File: config.mk
export PLATFORM = ihp-sg13g2
export DESIGN_NAME = divider_flat
export DESIGN_NICKNAME = d
export VERILOG_FILES = /design/src/rtl/divider_pkg.sv /design/src/rtl/divider_if.sv /design/src/rtl/divider_iter_counter.sv /design/src/rtl/divider.sv /design/src/flat_wrapper.sv
export SDC_FILE = /design/constraint.sdc
export NUM_CORES = 1
export LEC_CHECK = 0
export BUFFER_PORTS_ARGS = -buffer_cell sg13g2_buf_4
export CELL_PAD_IN_SITES_DETAIL_PLACEMENT = 1
export CELL_PAD_IN_SITES_GLOBAL_PLACEMENT = 1
export CORE_MARGIN = 20
export CORE_UTILIZATION = 48
export CTS_CLUSTER_SIZE = 8
export DETAILED_ROUTE_END_ITERATION = 6
export PLACE_DENSITY_LB_ADDON = 0.25
export SKIP_CTS_REPAIR_TIMING = 1
export SLEW_MARGIN = 20
export SYNTH_ARGS = -nofsm -noshare
export SYNTH_HDL_FRONTEND = slang
export SYNTH_SLANG_ARGS = --single-unit
export TNS_END_PERCENT = 10
File: constraint.sdc
create_clock -name clock -period 2.15 [get_ports clock]
set_input_delay 0.43 -clock clock [delete_from_list [all_inputs] [get_ports clock]]
set_output_delay 0.43 -clock clock [all_outputs]
set_load 0.05 [all_outputs]
File: src/rtl/divider_pkg.sv
// Shared definitions for the sequential restoring divider.
// Holds the controller state encoding used by the top level.
package divider_pkg;

    typedef enum logic [1:0] {
        IDLE = 2'd0,
        RUN  = 2'd1,
        DONE = 2'd2
    } state_t;

endpackage

File: src/rtl/divider_if.sv
// Request/response bundle for the divider.
//   master: drives start/dividend/divisor, observes ready/done/results
//   slave : the divider itself
interface divider_if #(
    parameter int N = 4
);
    import divider_pkg::*;

    logic         start;
    logic [N-1:0] dividend;
    logic [N-1:0] divisor;
    logic         ready;
    logic         done;
    logic [N-1:0] quotient;
    logic [N-1:0] remainder;
    logic         div_by_zero;

    modport master (
        output start, dividend, divisor,
        input  ready, done, quotient, remainder, div_by_zero
    );

    modport slave (
        input  start, dividend, divisor,
        output ready, done, quotient, remainder, div_by_zero
    );

endinterface

File: src/rtl/divider_iter_counter.sv
// Iteration counter for the divider.
//   clock, reset  : rising-edge clock, synchronous active-high reset (to 0)
//   do_preset     : load N-1 (start of a division)
//   do_decrement  : count down by one (one restoring step); wins over preset
//   is_zero       : counter currently 0 (current step is the last one)
module divider_iter_counter
    import divider_pkg::*;
#(
    parameter int N = 4
) (
    input  logic clock,
    input  logic reset,
    input  logic do_preset,
    input  logic do_decrement,
    output logic is_zero
);

    localparam int W = $clog2(N);

    logic [W-1:0] count_q;

    always_ff @(posedge clock) begin
        if (reset)
            count_q <= '0;
        else if (do_decrement)
            count_q <= count_q - 1'b1;
        else if (do_preset)
            count_q <= W'(N - 1);
    end

    assign is_zero = (count_q == '0);

endmodule

File: src/rtl/divider.sv
// Sequential unsigned restoring divider, one quotient bit per cycle.
//   clock, reset : rising-edge clock, synchronous active-high reset
//   bus (slave)  : start/dividend/divisor in; ready/done/quotient/
//                  remainder/div_by_zero out
// A nonzero-divisor division spends N cycles in RUN; a zero divisor goes
// straight to DONE with quotient all ones and remainder = dividend.
module divider
    import divider_pkg::*;
#(
    parameter int N = 4
) (
    input  logic       clock,
    input  logic       reset,
    divider_if.slave   bus
);

    state_t       state_q, state_d;
    logic         accept;
    logic         cnt_zero;

    logic [N:0]   rem_q;        // partial remainder
    logic [N-1:0] dvd_q;        // dividend shifts out, quotient shifts in
    logic [N-1:0] dsr_q;
    logic [N-1:0] quo_q, rmd_q;
    logic         dbz_q;

    logic [N:0]   rem_shift, trial, rem_next;
    logic         q_bit;

    // A restoring step keeps the remainder below the divisor, so the top
    // bit of the stored partial remainder is always 0 on entry to a step.
    logic         unused_rem_msb;
    assign unused_rem_msb = rem_q[N];

    assign accept    = (state_q == IDLE) && bus.start;

    // Single N+1-bit subtractor; its sign bit selects restore vs keep.
    assign rem_shift = {rem_q[N-1:0], dvd_q[N-1]};
    assign trial     = rem_shift - {1'b0, dsr_q};
    assign q_bit     = ~trial[N];
    assign rem_next  = q_bit ? trial : rem_shift;

    divider_iter_counter #(.N(N)) u_cnt (
        .clock        (clock),
        .reset        (reset),
        .do_preset    (accept),
        .do_decrement (state_q == RUN),
        .is_zero      (cnt_zero)
    );

    always_ff @(posedge clock) begin
        if (reset)
            state_q <= IDLE;
        else
            state_q <= state_d;
    end

    always_comb begin
        state_d   = state_q;
        bus.ready = 1'b0;
        bus.done  = 1'b0;
        case (state_q)
            IDLE: begin
                bus.ready = 1'b1;
                if (bus.start)
                    state_d = (bus.divisor == '0) ? DONE : RUN;
            end
            RUN: begin
                if (cnt_zero)
                    state_d = DONE;
            end
            DONE: begin
                bus.done = 1'b1;
                state_d  = IDLE;
            end
            default: state_d = IDLE;
        endcase
    end

    always_ff @(posedge clock) begin
        if (reset) begin
            rem_q <= '0;
            dvd_q <= '0;
            dsr_q <= '0;
            quo_q <= '0;
            rmd_q <= '0;
            dbz_q <= 1'b0;
        end else begin
            if (accept) begin
                rem_q <= '0;
                dvd_q <= bus.dividend;
                dsr_q <= bus.divisor;
                if (bus.divisor == '0) begin
                    quo_q <= '1;
                    rmd_q <= bus.dividend;
                    dbz_q <= 1'b1;
                end
            end else if (state_q == RUN) begin
                rem_q <= rem_next;
                dvd_q <= {dvd_q[N-2:0], q_bit};
                // Results are published only on the step that enters DONE.
                if (cnt_zero) begin
                    quo_q <= {dvd_q[N-2:0], q_bit};
                    rmd_q <= rem_next[N-1:0];
                    dbz_q <= 1'b0;
                end
            end
        end
    end

    assign bus.quotient    = quo_q;
    assign bus.remainder   = rmd_q;
    assign bus.div_by_zero = dbz_q;

endmodule
File: src/flat_wrapper.sv
// flat-port wrapper written by rule: the top's interface ports become plain ports
module divider_flat import divider_pkg::*;
#(
    parameter int N = 4
)
  (clock, reset, bus_start, bus_dividend, bus_divisor, bus_ready, bus_done, bus_quotient, bus_remainder, bus_div_by_zero);
  divider_if #(.N(N)) bus_i ();
  input  logic clock;
  input  logic reset;
  input wire logic [$bits(bus_i.start)-1:0] bus_start;
  input wire logic [$bits(bus_i.dividend)-1:0] bus_dividend;
  input wire logic [$bits(bus_i.divisor)-1:0] bus_divisor;
  output wire logic [$bits(bus_i.ready)-1:0] bus_ready;
  output wire logic [$bits(bus_i.done)-1:0] bus_done;
  output wire logic [$bits(bus_i.quotient)-1:0] bus_quotient;
  output wire logic [$bits(bus_i.remainder)-1:0] bus_remainder;
  output wire logic [$bits(bus_i.div_by_zero)-1:0] bus_div_by_zero;
  assign bus_i.start = bus_start;
  assign bus_i.dividend = bus_dividend;
  assign bus_i.divisor = bus_divisor;
  assign bus_ready = bus_i.ready;
  assign bus_done = bus_i.done;
  assign bus_quotient = bus_i.quotient;
  assign bus_remainder = bus_i.remainder;
  assign bus_div_by_zero = bus_i.div_by_zero;
  divider #(.N(N)) u_core (.clock(clock), .reset(reset), .bus(bus_i));
endmodule
-- After elaboration in Yosys (flattened, before gate mapping)
Index checks and enable logic that the tools add are counted.
- register bits: 25
- bits in latches: 0
- memory bits (writable): 0
- ROM bits: 0
- output and inout bits: 11
- memories kept: 0
- $add $sub $neg: 2
- multipliers: 0
- div/mod/pow operators: 0
- order comparisons: 0
- eq/ne operators: 5
- shift operators: 0
- multiplexer cells: 23
- bitwise operators: 1
- reductions and logical operators: 9
- operator list (operator ; count):
    $mux W4 ; 11
    $mux W2 ; 5
    $mux W1 ; 6
    $sub A5 B4 Y5 ; 1
    $logic_not A2 Y1 ; 2
    $logic_not A4 Y1 ; 1
    $ne A2 B2 Y1 const B ; 2
    $pmux W2 S2 ; 1
    $reduce_bool A2 Y1 ; 2
    $reduce_and A3 Y1 ; 1
    $eq A2 B1 Y1 const B ; 1
    $eq A2 B2 Y1 const B ; 1
    $ne A2 B1 Y1 const B ; 1
    $reduce_and A2 Y1 ; 1
    $reduce_or A2 Y1 ; 1
    $sub A2 B1 Y2 const B ; 1
    $logic_and A1 B1 Y1 ; 1
    $not A1 Y1 ; 1

-- Depth between registers and ports, before layout
Gate-level depths: netlist (run 1).
- word-level depth: 5
- depth in mapped cells: 7
- depth with buffers taken out: 6

-- By module
A second synthesis (run 1) with hierarchy kept.
- cells, all modules: 197
- area total of the unflattened synthesis: 2823.0 µm²
- by module, submodules not included (module ; instances ; cells each ; area an instance (µm²) ; seq. area each (µm²)):
    divider ; 1 ; 185 ; 2634.3 ; 1126.7
    divider_iter_counter ; 1 ; 12 ; 188.7 ; 98.0

-- Least setup slack after synthesis (run 1)
OpenSTA, ideal clock, no wires.
- path kind: reg2reg
- start: register u_core.state_q[0]
- end: register u_core.rmd_q[3], in the netlist u_core.bus.remainder[3]
- arrival time: 1.205 ns
- setup slack: 0.818 ns
- cell stages (with the launch flop): 7
- path buffers: 1
- cells stage by stage: dfrbpq_1 > nor2_1 > and3_2 > nor2_1 > buf_4 > or3_1 > o21ai_1
- word-level cells in the longest chain between the ends: 4
- elaborated cells on any way between the ends: 8
- those cells by class: eq/ne: 2; mux: 1; reduce/logical: 5
- RTL lines (what ; RTL line ; source):
    start, declared ; divider.sv:17 ; state_t state_q, state_d;
    start signal, assigned ; divider.sv:55 ; state_q <= state_d;
    $logic_not A2 Y1 ; divider.sv:35 ; assign accept = (state_q == IDLE) && bus.start;
    $logic_and A1 B1 Y1 ; divider.sv:35 ;
    $ne A2 B2 Y1 (no line) or $reduce_bool A2 Y1 (tied branches) ; n/a ;
    $reduce_and A3 Y1 (no line) ; n/a ;
    end signal, assigned ; divider.sv:95 ; rmd_q <= bus.dividend;
    end signal, assigned ; divider.sv:104 ; rmd_q <= rem_next[N-1:0];
    end, declared ; divider.sv:24 ; logic [N-1:0] quo_q, rmd_q;
Several ways; a longest one is shown, not always the timed one.
A chain may end at the register's enable or synchronous reset.

-- Final worst setup path (run 1)
- start: input port bus_divisor[0]
- end: register u_core.rmd_q[2], in the netlist u_core.bus.remainder[2]
- word-level cells in the longest chain between the ends: 3
- RTL lines (what ; RTL line ; source):
    start, declared ; flat_wrapper.sv:12 ; input wire logic [$bits(bus_i.divisor)-1:0] bus_divisor;
    $logic_not A4 Y1 ; divider.sv:93 ; if (bus.divisor == '0) begin
    $ne A2 B2 Y1 (no line) ; n/a ;
    $reduce_and A3 Y1 (no line) ; n/a ;
Every way passes these cells.

==> flow_summary.ini, run 1 <==
[sta]
final.min_clock_period_ns = 1.505
unrepaired_setup_endpoints_after_global_routing = false
hold_viol = 0
clock_skew_ns = 0.006741
maxSlewViolCount = 0
maxSlewHeadroom_pct = 89.35
worstMarginPinSlew_ns = 0.2671
drv_fanout = 0
fin_hold_ws_ns = 0.3077
fmax_mhz = 664.4
setup-tns-final_ns = 0
layout_worst_path_cycle_share_pct = 70.00
setup_viol = 0

[layout]
design.final.nets = 235
filler_cell_count = 351
synthToLayoutAreaGrowth_pct = 21.87
post-route-cell-area_um2 = 3164
post_route_cells_drive_above_1_share_pct = 13.78
post_layout_nonfiller_instances = 225
post-route-util_pct = 63.74
number_of_diodes = 0

[route]
route.antenna.remaining_nets = 0
viasPerCell = 6.031
drt_iter0_markers = 109
route.vias.total = 1357
drc = 0
wl_per_cell_um = 25.20
drt_pre_antenna_iters = 4
wl_mm = 5.671

[logic_synthesis]
netlist_top_cells_area = dfrbpq_1 (47%), a221oi_1 (5.6%), nand2_1 (5.6%)
sequential_fraction_of_the_synthesis_area_pct = 47.17
ys_seq_elements = 25
netlist.top_cell.by_area = dfrbpq_1
synth_flop_type = dfrbpq_1
synth.avg_cell_area_um2 = 15.18
warnings_synthesis = 1
post_synth_num_cell_types = 29
postSynthCellCount = 171
most_instantiated_cells_after_synthesis = dfrbpq_1 (25), nand2_1 (20), a21oi_1 (15)
synth_top_cell_area_share_pct = 47.17
synthesized_cell_area_um2 = 2596
post-synth-top-count-cell = dfrbpq_1

[worst_setup_path]
cpPeakStageDelay_ns = 0.24
crit_path_cell_trace = buf_4, nor4_1, and3_2, nor2_1, buf_1, a21o_1, a221oi_1, a221oi_1
start_kind = primary input
timing_worst_setup_path_type = in -> reg
timing.critical_path.arrival_ns = 1.57
required_ns = 2.22
worstSetupEndpointType = register
cpLargestDelayFamily = simple AND/OR/NAND/NOR gates
worst-path-buf-inv = 2
critical_path.slowest_cell = and3_2
path_max_fanout = 7
cp_common_cell = a221oi_1

[place]
portBuffers = 21
gp_congestion = 0.4925
dpl.hpwl_mm = 4.633
postPlaceCellArea_um2 = 3075
dp.cells = 217

[global_route]
grt_max_degree = 9
grt_use_total_pct = 6.518
first_pass_grt_wire_length_mm = 9.129
antenna_found_initial = 0
grt.overflow.total = 0
first_global_vias = 1439

[status]
result_of_the_run = finished, final reports clean

[floorplanning]
num_io_pins = 22
fp.dieArea_um2 = 12890
core_area_um2 = 4964
floorplan.die.height_um = 113.5
die_span_x_um = 113.5
start_util_pct = 52.30
floorplan.rows = 18
floorplan.tapcells = 0

[hold_path]
min_path_type = reg -> reg

[pwr]
power_density_nw_per_um2 = 342.7
leakagePower_nw = 101.6
maximum_vdd_ir_drop_uv = 1791

[clock_network]
clock_tree.htree_level_count = 2
clk_pin_slew_worst_paths_ns = 0.05
clock-root-buffer = buf_4
tritoncts = built
tritoncts_num_sinks = 25
insertion_delay_ns = 0.20
max_root_sink_buffers = 2
cts_buffers = 5

[flow_run]
cap_viol_max_count = 0
==> worst register-to-register path: cells and delay by family (launching register included) <==
family / cells / stage delay [ns]
AND/OR/NAND/NOR: 3 / 0.64
AO/OA/AOI/OAI: 3 / 0.36
flip-flops: 1 / 0.20
buffers and inverters: 1 / 0.17
==> power breakdown <==
part / internal [mW] / switching, mW
registers: 0.673 / 0.0200
clock network: 0.0903 / 0.106
logic: 0.0730 / 0.122
total: 0.836 / 0.248
==> flip-flops by register name (all words and copies together) (netlist names) <==
name / cells
u_core.dvd_q: 4
u_core.state_q: 2
u_core.bus.div_by_zero: 1
u_core.bus.quotient: 4
u_core.dsr_q: 4
u_core.u_cnt.count_q: 2
u_core.bus.remainder: 4
u_core.rem_q: 4
==> routing by layer <==
layer	vias to the layer above	global-route usage [%]	wire length [um]
Metal5	-	0	0
Metal4	0	0.2281	152
Metal3	28	9.521	2347
Metal2	629	17.37	3171
Metal1	700	-	-
==> path summary, 6_finish.rpt <==
| check | startpoint | endpoint | slack, ns | cells after the start |
|---|---|---|---|---|
| worst min-delay path | u_core.bus.quotient[3]$_SDFFE_PP0P_ | u_core.bus.quotient[3]$_SDFFE_PP0P_ | 0.31 | 2 |
| worst max register to register | u_core.state_q[1]$_SDFFE_PP0P_ | u_core.bus.remainder[2]$_SDFFE_PP0P_ | 0.66 | 7 |
| worst min register to register | u_core.bus.quotient[3]$_SDFFE_PP0P_ | u_core.bus.quotient[3]$_SDFFE_PP0P_ | 0.31 | 2 |
| worst max-delay path | bus_divisor[0] | u_core.bus.remainder[2]$_SDFFE_PP0P_ | 0.64 | 8 |
==> metrics by stage <==
step / power (mW) / worst slack [ns]
floorplan: 0.8278 / 0.8180
global route: 1.130 / 0.5696
global placement: 0.8836 / 0.5123
finish: 1.084 / 0.6449
CTS: 1.088 / 0.6485
detailed placement: 0.8949 / 0.4377
==> cell usage in the layout (no fill, tap or decap), types with 4 or more instances in the layout <==
master,count
buf_4,26
dfrbpq_1,25
tiehi,25
nand2_1,20
inv_1,16
a21oi_1,15
nor2_1,11
o21ai_1,11
a221oi_1,10
nor2b_1,8
buf_1,8
nor3_1,7
nand2b_1,6
a22oi_1,6
nand3_1,4
==> logic make-up (layout without fill, tap and decap cells) <==
logic type,after synthesis,after routing,synth area share (%)
AOI/OAI and AO/OA,44,44,18.23
xor gates and xnor gates,3,3,1.677
buffers and inverters,20,50,4.962
DFF,25,25,47.17
muxes,1,1,0.6989
other,1,25,0.2795
and+or+nand+nor,77,77,26.98
==> layout make-up <==
| type | instances | area (um2) | share of cell area, % |
|---|---|---|---|
| clock buffer | 5 | 72.58 | 2.294 |
| clock inverter | 3 | 16.33 | 0.5161 |
| inverter | 13 | 70.76 | 2.236 |
| multi-input combinational | 125 | 1236 | 39.05 |
| sequential | 25 | 1225 | 38.70 |
| tie | 25 | 181.4 | 5.734 |
| timing repair buffer | 29 | 362.9 | 11.47 |
Note: power is estimated with default switching activity, not from simulation.
==> run 2, diff against run 1 <==
--- a/config.mk
+++ b/config.mk
@@ -9,7 +9,7 @@
 export CELL_PAD_IN_SITES_DETAIL_PLACEMENT = 1
 export CELL_PAD_IN_SITES_GLOBAL_PLACEMENT = 1
 export CORE_MARGIN = 20
-export CORE_UTILIZATION = 48
+export CORE_UTILIZATION = 45
 export CTS_CLUSTER_SIZE = 8
 export DETAILED_ROUTE_END_ITERATION = 6
 export PLACE_DENSITY_LB_ADDON = 0.25
==> constraint.sdc (replaced) <==
create_clock -name clock -period 1.53 [get_ports clock]
set_input_delay 0.306 -clock clock [delete_from_list [all_inputs] [get_ports clock]]
set_output_delay 0.306 -clock clock [all_outputs]
set_load 0.05 [all_outputs]
==> run 2 against run 1 <==
Net effect:
- clock skew about the same
- sequential share of layout area decreased by 0.11 points
- count of clock-buffer cells in the layout unchanged
- hold slack got worse by 0.054 ns
- final cell count increased by 0.44%
==> flow_summary.ini, run 2 (synthesis gave the netlist of run 1 again) <==
[floorplanning]
core_area_um2 = 5412
floorplan.rows = 19
num_io_pins = 22
fp.dieArea_um2 = 13450
floorplan.die.height_um = 116.0
floorplan.tapcells = 0
start_util_pct = 47.97
die_span_x_um = 116.0

[global_route]
first_pass_grt_wire_length_mm = 9.345
grt_use_total_pct = 6.280
first_global_vias = 1419
grt.overflow.total = 0
grt_max_degree = 9
antenna_found_initial = 0

[layout]
regArea_um2 = 1225
multi_input_comb_area_um2 = 1236
number_of_diodes = 0
most_common_cell_after_layout_fill_and_taps_aside = buf_4
synthToLayoutAreaGrowth_pct = 22.22
post_route_cells_drive_above_1_share_pct = 14.16
post_layout_nonfiller_instances = 226
design.final.nets = 236
filler_cell_count = 389
final_cell_mix = buf_4 (26), dfrbpq_1 (25), tiehi (25)

[route]
drt_iter0_markers = 95
route.antenna.remaining_nets = 0
wl_mm = 5.866
route.vias.total = 1377
wl_per_cell_um = 25.96
metal2_routed_length_mm = 3.180
drc = 0
drt_pre_antenna_iters = 4
wl_metal3_mm = 2.400
metal4RoutedLength_um = 285
viasPerCell = 6.093

[pwr]
seq_power_share_pct = 63.7
switching_power_as_a_share_of_total_power_pct = 22.96
power_density_nw_per_um2 = 481.2
clockPowerShare_pct = 18.3
leakagePower_nw = 129.5
maximum_vdd_ir_drop_uv = 2684
net-switching-power_uw = 350.6
intPower_mw = 1.176
p_comb_share_pct = 18.0

[worst_setup_path]
worstRegToRegCells = 6
worst-path-buf-inv = 0
required_ns = 1.61
reg2reg_to = u_core.rem_q[1]$_SDFFE_PP0P_
timing_worst_setup_path_type = reg -> reg
timing.critical_path.arrival_ns = 1.44
reg2reg_setup_slack_ns = 0.17
start_kind = register
startpoint_of_the_worst_slack_reg_to_reg_timing_path = u_core.dvd_q[3]$_SDFFE_PP0P_
critical_path.slowest_cell = o21ai_1
cpLargestDelayFamily = simple AND/OR/NAND/NOR gates
cpPeakStageDelay_ns = 0.24
path_max_fanout = 6
worstSetupEndpointType = register
crit_path_cell_trace = nand3b_1, nand3_1, o21ai_1, xnor2_1, nor4_1, nor3_2

[clock_network]
max_root_sink_buffers = 2
clk_pin_slew_worst_paths_ns = 0.05
tritoncts = built
clock_tree.htree_level_count = 2
insertion_delay_ns = 0.20
cts_buffers = 5
tritoncts_num_sinks = 25
clock-root-buffer = buf_4

[place]
portBuffers = 21
dp.cells = 218
gp_congestion = 0.4991
dpl.hpwl_mm = 4.713

[sta]
setup-tns-final_ns = 0
worstMarginPinSlew_ns = 0.2529
drv_fanout = 0
fmax_mhz = 735.0
clock_skew_ns = 0.006421
setup_viol = 0
layout_worst_path_cycle_share_pct = 88.93
maxSlewViolCount = 0
hold_viol = 0
final.min_clock_period_ns = 1.361
unrepaired_setup_endpoints_after_global_routing = false
maxSlewHeadroom_pct = 89.92

[hold_path]
worst_hold_startpoint = reset
whs_endpoint = u_core.dvd_q[2]$_SDFFE_PP0P_
min_path_type = in -> reg
worst_hold_path.num_cells = 2

[status]
result_of_the_run = finished, final reports clean

[flow_run]
cap_viol_max_count = 0
-- run 2: cell count changes in the layout (fill, tap and decap cells not counted) --
cell / before / now
buf_2: 0 / 1
-- run 2: through the flow --
| step | cell area (um2) | power [mW] | setup slack (ns) | utilization (%) | hold WS [ns] |
|---|---|---|---|---|---|
| CTS | 3173 | 1.535 | 0.1827 | 58.63 | 0.2515 |
| finish | 3173 | 1.527 | 0.1694 | 58.63 | 0.2535 |
| global route | 3173 | 1.592 | 0.06967 | 58.63 | 0.2519 |
| global placement | 3084 | 1.243 | 0.1391 | 56.99 | 0.2954 |
| detailed placement | 3084 | 1.258 | 0.06072 | 56.99 | 0.2947 |
| floorplan | 2771 | 1.163 | 0.1980 | - | 0.2877 |
-- run 2: worst max-delay path by stage --
stage,start,slack [ns],end,cells past startpoint
floorplan,u_core.state_q[0]$_SDFFE_PP0P_,0.20,u_core.bus.remainder[3]$_SDFFE_PP0P_,6
global placement,bus_divisor[0],0.14,u_core.bus.remainder[1]$_SDFFE_PP0P_,8
detailed placement,bus_divisor[0],0.06,u_core.bus.remainder[1]$_SDFFE_PP0P_,8
CTS,u_core.dvd_q[3]$_SDFFE_PP0P_,0.18,u_core.rem_q[1]$_SDFFE_PP0P_,6
global route,u_core.dvd_q[3]$_SDFFE_PP0P_,0.07,u_core.rem_q[1]$_SDFFE_PP0P_,6
finish,u_core.dvd_q[3]$_SDFFE_PP0P_,0.17,u_core.rem_q[1]$_SDFFE_PP0P_,6
-- run 2: layout make-up --
cell class,count,share of cell area (%)
Clock buffer,5,2.287
Tie cell,25,5.718
Inverter,13,2.230
Multi-Input combinational cell,125,38.94
Clock inverter,3,0.5146
Sequential cell,25,38.59
Timing Repair Buffer,30,11.72
-- run 2: per-layer routing --
metal	global-route usage [%]	part of all wire [%]
Metal2	17.13	54
Metal3	8.601	41
Metal4	0.5954	4.9
Metal5	0	0
-- run 2: worst reg2reg max path, stage by stage (launching register included) --
cell and delay, ns:
dfrbpq_1 0.23, nand3b_1 0.17, nand3_1 0.10, o21ai_1 0.24, xnor2_1 0.19, nor4_1 0.24
nor3_2 0.08
-- run 2: power groups by stage --
stage | Combinational (mW) | Clock [mW] | Sequential (mW)
after global placement | 0.260 | 0 | 0.983
after CTS | 0.275 | 0.286 | 0.973
final | 0.275 | 0.279 | 0.973
after global routing | 0.304 | 0.312 | 0.977
after detailed placement | 0.272 | 0 | 0.986
after floorplan | 0.160 | 0 | 1.00
